<file path="config.mk">
export PLATFORM = ihp-sg13g2
export DESIGN_NAME = bcd_serial_subtractor_flat
export DESIGN_NICKNAME = d
export VERILOG_FILES = /design/src/rtl/bcd_serial_subtractor_if.sv /design/src/rtl/bcd_serial_subtractor.sv /design/src/flat_wrapper.sv
export SDC_FILE = /design/constraint.sdc
export NUM_CORES = 1
export LEC_CHECK = 0
export BUFFER_PORTS_ARGS = -buffer_cell sg13g2_buf_4
export CAP_MARGIN = 20
export CORE_UTILIZATION = 40
export CTS_CLUSTER_SIZE = 8
export DETAILED_ROUTE_END_ITERATION = 8
export HOLD_SLACK_MARGIN = 0.1
export PLACE_DENSITY_LB_ADDON = 0.25
export SYNTH_ARGS = -nofsm -noshare
export SYNTH_HDL_FRONTEND = slang
export SYNTH_SLANG_ARGS = --single-unit
</file>
<file path="constraint.sdc">
create_clock -name clk -period 3.33 [get_ports clk]
set_input_delay 0.333 -clock clk [delete_from_list [all_inputs] [get_ports clk]]
set_output_delay 0.333 -clock clk [all_outputs]
set_load 0.01 [all_outputs]
</file>
<file path="src/rtl/bcd_serial_subtractor_if.sv">
// Handshake and operand/result bundle for the serial BCD subtractor.
// The master drives the request and operands; the slave returns status and result.
interface bcd_serial_subtractor_if #(
    parameter int DIGITS = 4
);
    logic                  start;
    logic [4*DIGITS-1:0]   X;
    logic [4*DIGITS-1:0]   Y;
    logic                  b_in;
    logic                  busy;
    logic                  done;
    logic [4*DIGITS-1:0]   result;
    logic                  negative;
    logic                  b_out;
    logic                  out_of_range;

    modport master (
        output start, X, Y, b_in,
        input  busy, done, result, negative, b_out, out_of_range
    );

    modport slave (
        input  start, X, Y, b_in,
        output busy, done, result, negative, b_out, out_of_range
    );
endinterface

</file>
<file path="src/rtl/bcd_serial_subtractor.sv">
// Digit-serial packed-BCD subtractor computing X - Y - b_in as sign/magnitude.
// A negative raw difference is turned into its magnitude by a ten's-complement pass.
module bcd_serial_subtractor #(
    parameter int DIGITS = 4
) (
    input  logic                    clk,
    input  logic                    reset,
    bcd_serial_subtractor_if.slave  bus
);
    localparam int W     = 4 * DIGITS;
    localparam int IDX_W = (DIGITS > 1) ? $clog2(DIGITS) : 1;

    typedef enum logic [1:0] {IDLE, SUB, FIX, DONE} state_t;

    state_t             state_q, state_d;
    logic [IDX_W-1:0]   idx_q, idx_d;
    logic               borrow_q, borrow_d;
    logic [W-1:0]       x_q, x_d;
    logic [W-1:0]       y_q, y_d;
    logic [W-1:0]       result_q, result_d;
    logic               negative_q, negative_d;
    logic               b_out_q, b_out_d;
    logic               oor_q, oor_d;

    logic               digits_ok;
    logic [3:0]         x_dig, y_dig, r_dig;
    logic [3:0]         sub_a, sub_b, new_dig;
    logic [4:0]         diff;
    logic               last_dig;

    always_comb begin
        digits_ok = 1'b1;
        for (int i = 0; i < DIGITS; i++) begin
            if (bus.X[i*4 +: 4] > 4'd9 || bus.Y[i*4 +: 4] > 4'd9)
                digits_ok = 1'b0;
        end
    end

    // One shared digit subtractor: SUB uses X - Y, FIX uses 0 - raw result digit.
    always_comb begin
        x_dig = 4'd0;
        y_dig = 4'd0;
        r_dig = 4'd0;
        for (int i = 0; i < DIGITS; i++) begin
            if (idx_q == IDX_W'(i)) begin
                x_dig = x_q[i*4 +: 4];
                y_dig = y_q[i*4 +: 4];
                r_dig = result_q[i*4 +: 4];
            end
        end
        sub_a    = (state_q == FIX) ? 4'd0 : x_dig;
        sub_b    = (state_q == FIX) ? r_dig : y_dig;
        diff     = {1'b0, sub_a} - {1'b0, sub_b} - {4'd0, borrow_q};
        new_dig  = diff[4] ? diff[3:0] + 4'd10 : diff[3:0];
        last_dig = (idx_q == IDX_W'(DIGITS - 1));
    end

    always_comb begin
        state_d    = state_q;
        idx_d      = idx_q;
        borrow_d   = borrow_q;
        x_d        = x_q;
        y_d        = y_q;
        result_d   = result_q;
        negative_d = negative_q;
        b_out_d    = b_out_q;
        oor_d      = oor_q;

        case (state_q)
            IDLE: begin
                if (bus.start) begin
                    x_d        = bus.X;
                    y_d        = bus.Y;
                    result_d   = '0;
                    negative_d = 1'b0;
                    b_out_d    = 1'b0;
                    oor_d      = 1'b0;
                    if (!digits_ok) begin
                        oor_d   = 1'b1;
                        state_d = DONE;
                    end else begin
                        idx_d    = '0;
                        borrow_d = bus.b_in;
                        state_d  = SUB;
                    end
                end
            end
            SUB, FIX: begin
                for (int i = 0; i < DIGITS; i++) begin
                    if (idx_q == IDX_W'(i))
                        result_d[i*4 +: 4] = new_dig;
                end
                borrow_d = diff[4];
                idx_d    = idx_q + IDX_W'(1);
                if (last_dig) begin
                    if (state_q == FIX) begin
                        state_d = DONE;
                    end else begin
                        b_out_d    = diff[4];
                        negative_d = diff[4];
                        if (diff[4]) begin
                            idx_d    = '0;
                            borrow_d = 1'b0;
                            state_d  = FIX;
                        end else begin
                            state_d = DONE;
                        end
                    end
                end
            end
            DONE: begin
                state_d = IDLE;
            end
            default: begin
                state_d = IDLE;
            end
        endcase
    end

    always_ff @(posedge clk) begin
        if (reset) begin
            state_q    <= IDLE;
            idx_q      <= '0;
            borrow_q   <= 1'b0;
            x_q        <= '0;
            y_q        <= '0;
            result_q   <= '0;
            negative_q <= 1'b0;
            b_out_q    <= 1'b0;
            oor_q      <= 1'b0;
        end else begin
            state_q    <= state_d;
            idx_q      <= idx_d;
            borrow_q   <= borrow_d;
            x_q        <= x_d;
            y_q        <= y_d;
            result_q   <= result_d;
            negative_q <= negative_d;
            b_out_q    <= b_out_d;
            oor_q      <= oor_d;
        end
    end

    assign bus.busy         = (state_q != IDLE);
    assign bus.done         = (state_q == DONE);
    assign bus.result       = result_q;
    assign bus.negative     = negative_q;
    assign bus.b_out        = b_out_q;
    assign bus.out_of_range = oor_q;
endmodule

</file>
<file path="src/flat_wrapper.sv">
// flat-port wrapper written by rule: the top's interface ports become plain ports
module bcd_serial_subtractor_flat 
#(
    parameter int DIGITS = 4
)
  (clk, reset, bus_start, bus_X, bus_Y, bus_b_in, bus_busy, bus_done, bus_result, bus_negative, bus_b_out, bus_out_of_range);
  bcd_serial_subtractor_if #(.DIGITS(DIGITS)) bus_i ();
  input  logic clk;
  input  logic reset;
  input wire logic [$bits(bus_i.start)-1:0] bus_start;
  input wire logic [$bits(bus_i.X)-1:0] bus_X;
  input wire logic [$bits(bus_i.Y)-1:0] bus_Y;
  input wire logic [$bits(bus_i.b_in)-1:0] bus_b_in;
  output wire logic [$bits(bus_i.busy)-1:0] bus_busy;
  output wire logic [$bits(bus_i.done)-1:0] bus_done;
  output wire logic [$bits(bus_i.result)-1:0] bus_result;
  output wire logic [$bits(bus_i.negative)-1:0] bus_negative;
  output wire logic [$bits(bus_i.b_out)-1:0] bus_b_out;
  output wire logic [$bits(bus_i.out_of_range)-1:0] bus_out_of_range;
  assign bus_i.start = bus_start;
  assign bus_i.X = bus_X;
  assign bus_i.Y = bus_Y;
  assign bus_i.b_in = bus_b_in;
  assign bus_busy = bus_i.busy;
  assign bus_done = bus_i.done;
  assign bus_result = bus_i.result;
  assign bus_negative = bus_i.negative;
  assign bus_b_out = bus_i.b_out;
  assign bus_out_of_range = bus_i.out_of_range;
  bcd_serial_subtractor #(.DIGITS(DIGITS)) u_core (.clk(clk), .reset(reset), .bus(bus_i));
endmodule
</file>
Word level (Yosys, flattened, before mapping) --
Index checks and enable logic that the tools add are counted.
Storage, ports and cells: flip-flop bits (word level) 55, latch bits 0, memory bits (writable) 0, ROM bits 0, input port bits 36, output and inout bits 21, word-level logic and storage cells 100, memories 0
Operators by class: add/subtract/negate cells 4, $mul 0, divide/modulo/power cells 0, magnitude comparators 8, eq/ne operators 13, shift-type cells 0, muxes and demuxes 47, bitwise gates (word level) 0, reductions and logical operators 17
Operators by type and width (count):
- two-way mux 4 bit | 19
- > comparator 4 bit (second input constant) | 8
- case mux 16 bit (2 select lines) | 1
- two-way mux 2 bit | 9
- two-way mux 16 bit | 1
- AND reduction 3 bit | 5
- two-way mux 1 bit | 13
- inequality test 2 x 1 -> 1 bit (second input constant) | 5
- equality test 2 bit (second input constant) | 4
- case mux 2 bit (3 select lines) | 1
- subtractor 4 x 4 -> 5 bit | 1
- subtractor 5 x 1 -> 5 bit | 1
- adder 4 bit (second input constant) | 1
- equality test 2 x 1 -> 1 bit (second input constant) | 2
- logical NOT 2 bit | 2
- logical OR 1 bit | 4
- inequality test 2 bit (second input constant) | 2
- case mux 1 bit (2 select lines) | 2
- case mux 2 bit (2 select lines) | 1
- AND reduction 2 bit | 2
- AND reduction 4 bit | 1
- nonzero test 2 bit | 2
- adder 2 x 1 -> 2 bit (second input constant) | 1
- OR reduction 2 bit | 1

Longest topological paths before layout --
Gate-level depths: netlist (run 1).
depth after elaboration 12, mapped depth 12, mapped depth without buffers 9

Worst setup path before layout (run 1) --
OpenSTA, ideal clock, no wires.
path kind flip-flop to flip-flop, start point register u_core.idx_q[1], end point register u_core.result_q[14], in the netlist u_core.bus.result[14], library setup time 126 ps, arrival 1500 ps, required time 3204 ps, setup slack 1703 ps, cell stages (with the launch flop) 11, path buffers 1, cell sequence dfrbpq_1 > buf_16 > mux2_1 > mux2_1 > a21o_1 > a221oi_1 > nor2_2 > xnor2_1 > xnor2_1 > or3_1 > a21oi_1
Between the ends: word-level cells in the longest chain between the ends 12
RTL lines:
- from (decl) | line bcd_serial_subtractor.sv:16 | logic [IDX_W-1:0] idx_q, idx_d;
- from (signal assigned) | line bcd_serial_subtractor.sv:133 | idx_q <= idx_d;
- logical NOT 2 bit | line bcd_serial_subtractor.sv:45 | if (idx_q == IDX_W'(i)) begin
- two-way mux 4 bit (4 in series) | line bcd_serial_subtractor.sv:45
- two-way mux 4 bit, on equally long branches | line bcd_serial_subtractor.sv:51, bcd_serial_subtractor.sv:52
- subtractor 4 x 4 -> 5 bit | line bcd_serial_subtractor.sv:53 | diff = {1'b0, sub_a} - {1'b0, sub_b} - {4'd0, borrow_q};
- subtractor 5 x 1 -> 5 bit | line bcd_serial_subtractor.sv:53
- adder 4 bit | line bcd_serial_subtractor.sv:54 | new_dig = diff[4] ? diff[3:0] + 4'd10 : diff[3:0];
- two-way mux 4 bit | line bcd_serial_subtractor.sv:54
- two-way mux 4 bit | line bcd_serial_subtractor.sv:90 | if (idx_q == IDX_W'(i))
- case mux 16 bit (2 select lines) | line bcd_serial_subtractor.sv:69 | case (state_q)
- to (signal assigned) | line bcd_serial_subtractor.sv:137 | result_q <= result_d;
- to (decl) | line bcd_serial_subtractor.sv:20 | logic [W-1:0] result_q, result_d;
Parallel ways exist; a longest one is shown, timed or not. The select of a mux whose other input is x is not followed. A chain may end at the register's enable or synchronous reset.

Worst setup path after layout (run 1) --
start point register u_core.idx_q[0], end point register u_core.result_q[14], in the netlist u_core.bus.result[14]
The elaborated chain is that of the path after synthesis.

==> reports/summary.txt, run 1 <==
Status = completed
Startpoint types = flop
Hold Crit Start = bus_Y[12]
Setup TNS = 0 ps
DR iter-0 viols = 171
PD cells = 216.2 nW/um^2
Delay of the slowest cell on the worst path = 300 ps
Synthesized area = 5944 sq um
Initial antenna violation count = 0
Reg2reg setup slack = 1230 ps
Footprint of the multi-input gates = 2932 sq um
Ports = 57
Dpl cell area = 7083 sq um
Setup Skew = 5.407 ps
Drt pass-1 iters = 4
WL/cell = 23.68 um
CTS max path bufs = 2
Post-CTS Setup Repair Bufs = 0
Die ar. = 24620 sq um
Clock Pin Slew Worst Setup and Hold Paths = 50 ps
Main synth FF type = dfrbpq_1
Max Clock Freq = 476.3 MHz
Most frequent cell after synthesis = nand2_1
Synth cell count leaders = nand2_1 (84), dfrbpq_1 (55), a21oi_1 (44)
HPWL after DPL = 9702 um
Syn_area_per_cell = 15.85 sq um
Path depth of the worst reg2reg path = 10
Placed insts = 487
Final nets = 534
Yosys top cell by area = dfrbpq_1
Max Cap Viol = 0
Crit path required time = 3440 ps
Period utilisation layout = 0.6305
H-tree depth = 3
Critical-path maximum fanout = 8
Area growth syn-to-layout = 21.46%
Gr ovfl total = 0
Reg-to-reg startpoint = u_core.idx_q[0]
FP Rows = 31
Vias in the first global route = 2966
Uppermost layer routed = Metal5
Cells after Synth = 375
Seq/Total Area, Yosys = 0.4533
Global-route wire length before repair = 18780 um
Metal3 WL post-DR = 4956 um
I/O Buffers = 56
Max-fanout violation count = 0
Largest net degree at the start of global routing = 9
Worst Hold Depth = 3
Worst skew pair latency = 240 ps
Leak pwr = 463.9 nW
Crit Path Category = flop to flop
Vias/cell = 5.757
Worst path cell trace = buf_1 > inv_1 > mux4_1 > nand2_1 > a221oi_1 > nor2_2 > xnor2_1 > xnor2_1 > or3_1 > a21oi_1
RR Endpoint = u_core.bus.result[14]
Core ar. = 14230 sq um
VDD IR max = 3.989 mV
Antenna diode count = 0
Die span in y = 156.9 um
Post_cts resized = 0
DR WL Metal4 = 280 um
Initial core utilization = 0.4177
Worst path most repeated cell = xnor2_1
ANT nets after route = 0
Hold-fix buffers, CTS = 0
Die Width = 156.9 um
CTS tree = built
Final Cell Area = 7220 sq um
CTS Root Buffer Type = buf_4
Tot GR Track Use = 0.06803
Wire length on Metal2 = 6516 um
Min-delay worst type = primary input to flop
Flops & latches, synth = 55
RSZ-0062 raised after global routing = false
Final setup violation count = 0
Worst setup EP type = flop
Critical path data arrival time = 2210 ps
Routed Wire Length = 11770 um
FF/Latch Area = 2694 sq um
Synth warn = 1
Slowest cell on crit path = dfrbpq_1
Max-slew headroom = 0.8584
Cell variety after synth = 34
Post-Layout Cell Count = 497
Via count = 2861
Clock sink count = 55
Num CTS Buffers = 9
Hold Fails Final Rpt = 0
Ratio of cells with drive above 1 in the final layout = 0.1388
Slew Viols, Final = 0
Slew @ Worst Pin = 355.0 ps
Gpl congestion = 0.5007
# DRC = 0
Dominant cells by area after synthesis = dfrbpq_1 (45%), nand2_1 (10%), a21oi_1 (6.7%)
Yosys top cell area share = 0.4533
FILL cells = 861
Period minus WS final = 2100 ps
Hold Path End = u_core.y_q[12]
# Taps = 0
placed cells by master (no fill, tap or decap), types with 2 or more instances in the layout:
cell	n
inv_1	10
nand3b_1	4
and2_1	5
mux4_1	8
o21ai_1	25
nor2_2	2
nand2_1	84
buf_1	26
nand2b_1	14
dfrbpq_1	55
buf_4	65
nor2_1	17
nand3_1	12
or2_1	3
nor2b_1	14
a221oi_1	2
mux2_1	19
tiehi	55
nand4_1	3
a21o_1	3
nor3_1	7
xnor2_1	8
a21oi_1	44
a22oi_1	5
state kept, by name, indices dropped and copies added, names as in the netlist:
name                     count
u_core.bus.result           16
u_core.x_q                  16
u_core.bus.negative          1
u_core.bus.out_of_range      1
u_core.state_q               2
u_core.idx_q                 2
u_core.borrow_q              1
u_core.y_q                  16
cell families after synthesis:
| group | count (synthesis) | share of synthesized area |
|---|---|---|
| other | 1 | 0.001221 |
| XOR/XNOR | 9 | 0.02198 |
| buffers and inverters | 34 | 0.05220 |
| AO/OA/AOI/OAI | 79 | 0.1257 |
| multiplexers | 27 | 0.1093 |
| flip-flops | 55 | 0.4533 |
| AND/OR/NAND/NOR | 170 | 0.2363 |
final cells by class:
| class | count | share of cell area |
|---|---|---|
| tie | 55 | 0.05529 |
| sequential | 55 | 0.3732 |
| clock inverter | 1 | 0.0007540 |
| clock buffer | 9 | 0.01810 |
| timing repair buffer | 82 | 0.1387 |
| multi-input combinational | 285 | 0.4061 |
| inverter | 10 | 0.007791 |
routing by layer:
layer	track usage	up-vias
Metal5	0	-
Metal4	0.0003709	2
Metal3	0.1018	71
Metal2	0.1784	1272
Metal1	-	1516
worst max-delay path: cells and delay by family (launching register included):
family	cells	cell delay, ps
AOI/OAI and AO/OA	2	340
xor gates and xnor gates	2	330
buffers and inverters	2	470
DFF	1	300
muxes	1	150
and+or+nand+nor	3	390
through the flow:
step / power (mW) / hold slack, ps / setup slack [ps] / util
after floorplan: 1.229 / 277.2 / 1703 / -
after global placement: 1.325 / 291.2 / 1349 / 0.4978
after detailed placement: 1.334 / 293.9 / 1224 / 0.4978
after CTS: 1.570 / 251.1 / 1203 / 0.5073
after global routing: 1.633 / 225.1 / 1041 / 0.5073
final: 1.561 / 263.9 / 1230 / 0.5073
where the power goes:
part | total [mW] | switching [mW] | internal, mW
Combinational | 0.337 | 0.172 | 0.165
Clock | 0.239 | 0.138 | 0.101
Sequential | 0.985 | 0.0289 | 0.956
worst max path at each step:
stage | startpoint | endpoint | slack (ps) | cells after the start
detailed placement | u_core.idx_q[0] | u_core.bus.result[14] | 1220 | 10
global placement | u_core.idx_q[0] | u_core.bus.result[14] | 1350 | 10
CTS | u_core.idx_q[0] | u_core.bus.result[10] | 1200 | 10
floorplan | u_core.idx_q[1] | u_core.bus.result[14] | 1700 | 10
global route | u_core.idx_q[0] | u_core.bus.result[6] | 1040 | 10
finish | u_core.idx_q[0] | u_core.bus.result[14] | 1230 | 10
Power figures use the tool's default switching activity.
==> inputs of run 2 (changes only) <==
- clock period: 3.33 -> 2 ns (I/O delays scaled with it)
==> run 2 against run 1 <==
Net effect: first-iteration DRC count is 21% lower; setup slack worse by 1100 ps; critical path type unchanged; critical endpoint unchanged; largest power group unchanged; largest cell class unchanged; clock skew is 1.6 ps higher; highest routed layer is now Metal4; maximum frequency is 15% higher.
==> reports/summary.txt, run 2 (synthesis gave the netlist of run 1 again) <==
Status = completed
VDD IR max = 4.244 mV (+6.4%)
H-tree depth = 3 (unchanged)
Max Clock Freq = 549.5 MHz (+15%)
WL/cell = 23.59 um (-0.41%)
CTS Root Buffer Type = buf_4
Max-slew headroom = 0.8786 (+0.02021)
Worst skew pair latency = 240 ps (about the same)
Drt pass-1 iters = 4 (unchanged)
Gr ovfl total = 0 (unchanged)
Crit Path Category = flop to flop
CTS tree = built
Crit path required time = 2110 ps (-1330 ps)
HPWL after DPL = 9846 um (+1.5%)
Initial antenna violation count = 0 (unchanged)
Initial core utilization = 0.4177 (unchanged)
Die Width = 156.9 um (unchanged)
Final Util = 0.5136 (+0.006248)
Antenna diode count = 0 (unchanged)
FP Rows = 31 (unchanged)
CTS max path bufs = 2 (unchanged)
Delay of the slowest cell on the worst path = 220 ps (-80 ps)
# DRC = 0 (unchanged)
# Taps = 0 (unchanged)
Startpoint types = flop
Largest net degree at the start of global routing = 9 (unchanged)
Num CTS Buffers = 9 (unchanged)
Max Cap Viol = 0 (unchanged)
Max-fanout violation count = 0 (unchanged)
Commonest non-fill, non-tap cells in the layout = nand2_1 (84), buf_4 (66), tiehi (55)
Worst path cell trace = buf_4 > mux2_1 > mux4_1 > and3_1 > a221oi_1 > nor2_1 > o21ai_1 > xnor2_1 > or3_1 > a21oi_1
Final setup violation count = 0 (unchanged)
Min-delay worst type = primary input to flop
Final nets = 542 (+1.5%)
DR iter-0 viols = 135 (-21%)
Slew Viols, Final = 0 (unchanged)
Tot GR Track Use = 0.06901 (+0.0009783)
Die span in y = 156.9 um (unchanged)
Clock Pin Slew Worst Setup and Hold Paths = 50 ps (about the same)
Critical-path maximum fanout = 8 (unchanged)
Ports = 57 (unchanged)
Area growth syn-to-layout = 22.95%
Period minus WS final = 1820 ps (-280.0 ps)
Ratio of cells with drive above 1 in the final layout = 0.1545 (+0.01562)
Routed Wire Length = 11910 um (+1.2%)
PD cells = 357.2 nW/um^2 (+65%)
Vias in the first global route = 2971 (+0.17%)
Core ar. = 14230 sq um (unchanged)
Clock sink count = 55 (unchanged)
Hold Fails Final Rpt = 0 (unchanged)
Leak pwr = 463.2 nW (-0.14%)
Slowest cell on crit path = dfrbpq_2
Worst setup EP type = flop
Critical path data arrival time = 1930 ps (-280 ps)
Die ar. = 24620 sq um (unchanged)
Vias/cell = 5.707 (-0.86%)
I/O Buffers = 56 (unchanged)
Dpl cell area = 7140 sq um (+0.79%)
Via count = 2882 (+0.73%)
Slew @ Worst Pin = 304.3 ps (-50.68 ps)
Setup TNS = 0 ps (unchanged)
Most common cell after layout, fill and taps aside = nand2_1
Global-route wire length before repair = 19150 um (+2.0%)
ANT nets after route = 0 (unchanged)
Setup Skew = 7.050 ps (+1.642 ps)
RSZ-0062 raised after global routing = false
Final Cell Area = 7308 sq um (+1.2%)
Period utilisation layout = 0.9098 (+0.2793)
Gpl congestion = 0.5017 (+0.20%)
-- run 2: cell types whose count changed in the layout (fill, tap and decap cells not counted) --
cell / before / now
dlygate4sd3_1: 0 / 1
dfrbpq_2: 0 / 2
buf_2: 0 / 6
dfrbpq_1: 55 / 53
buf_4: 65 / 66
-- run 2: layer usage --
layer	vias up	track usage	wire [um]
Metal2	1277	0.1747	6262
Metal3	68	0.1083	5150
Metal4	0	0.0001855	498
Metal1	1537	-	-
Metal5	-	0	0
-- run 2: layout make-up --
type                       instances  area (sq um)
tie                               55         399.2
inverter                          10         56.25
clock inverter                     1         5.443
sequential                        55          2698
fill                             837          6922
clock buffer                       9         130.6
timing repair buffer              90          1087
multi-input combinational        285          2932
-- run 2: worst paths after layout --
path                           end             from  cells after the start  slack, ps
max          u_core.bus.result[14]  u_core.idx_q[1]                     10        180
min                 u_core.x_q[12]        bus_X[12]                      3        140
max reg2reg  u_core.bus.result[14]  u_core.idx_q[1]                     10        180
min reg2reg          u_core.x_q[4]    u_core.x_q[4]                      2        300
-- run 2: power breakdown --
part	total, mW	switching [mW]	internal (mW)
sequential	1.64	0.0475	1.59
combinational	0.570	0.287	0.283
clock	0.401	0.232	0.168
total	2.61	0.567	2.04
-- run 2: repair_timing --
action	4_1_cts	5_1_grt
hold endpoints to repair	0	1
endpoints found under the setup margin	0	12
setup buffers	0	1
hold buffers	0	1
gates resized for setup	0	4
-- run 2: worst max-delay path: cells and delay by family (launching register included) --
kind	cells	cell delay (ps)
DFF	1	220
muxes	2	360
and+or+nand+nor	3	410
buffers and inverters	1	140
xor gates and xnor gates	1	180
AOI/OAI and AO/OA	3	390
-- run 2: stage by stage --
| stage | hold WS, ps | instances | total power, mW | setup slack, ps |
|---|---|---|---|---|
| finish | 135.4 | 505 | 2.610 | 180.3 |
| global route | 101.2 | 505 | 2.728 | 5.713 |
| CTS | 117.5 | 503 | 2.621 | 60.29 |
| detailed placement | 292.1 | 493 | 2.225 | 86.54 |
| global placement | 291.4 | 493 | 2.214 | 132.0 |
| floorplan | 277.2 | 429 | 2.046 | 373.3 |
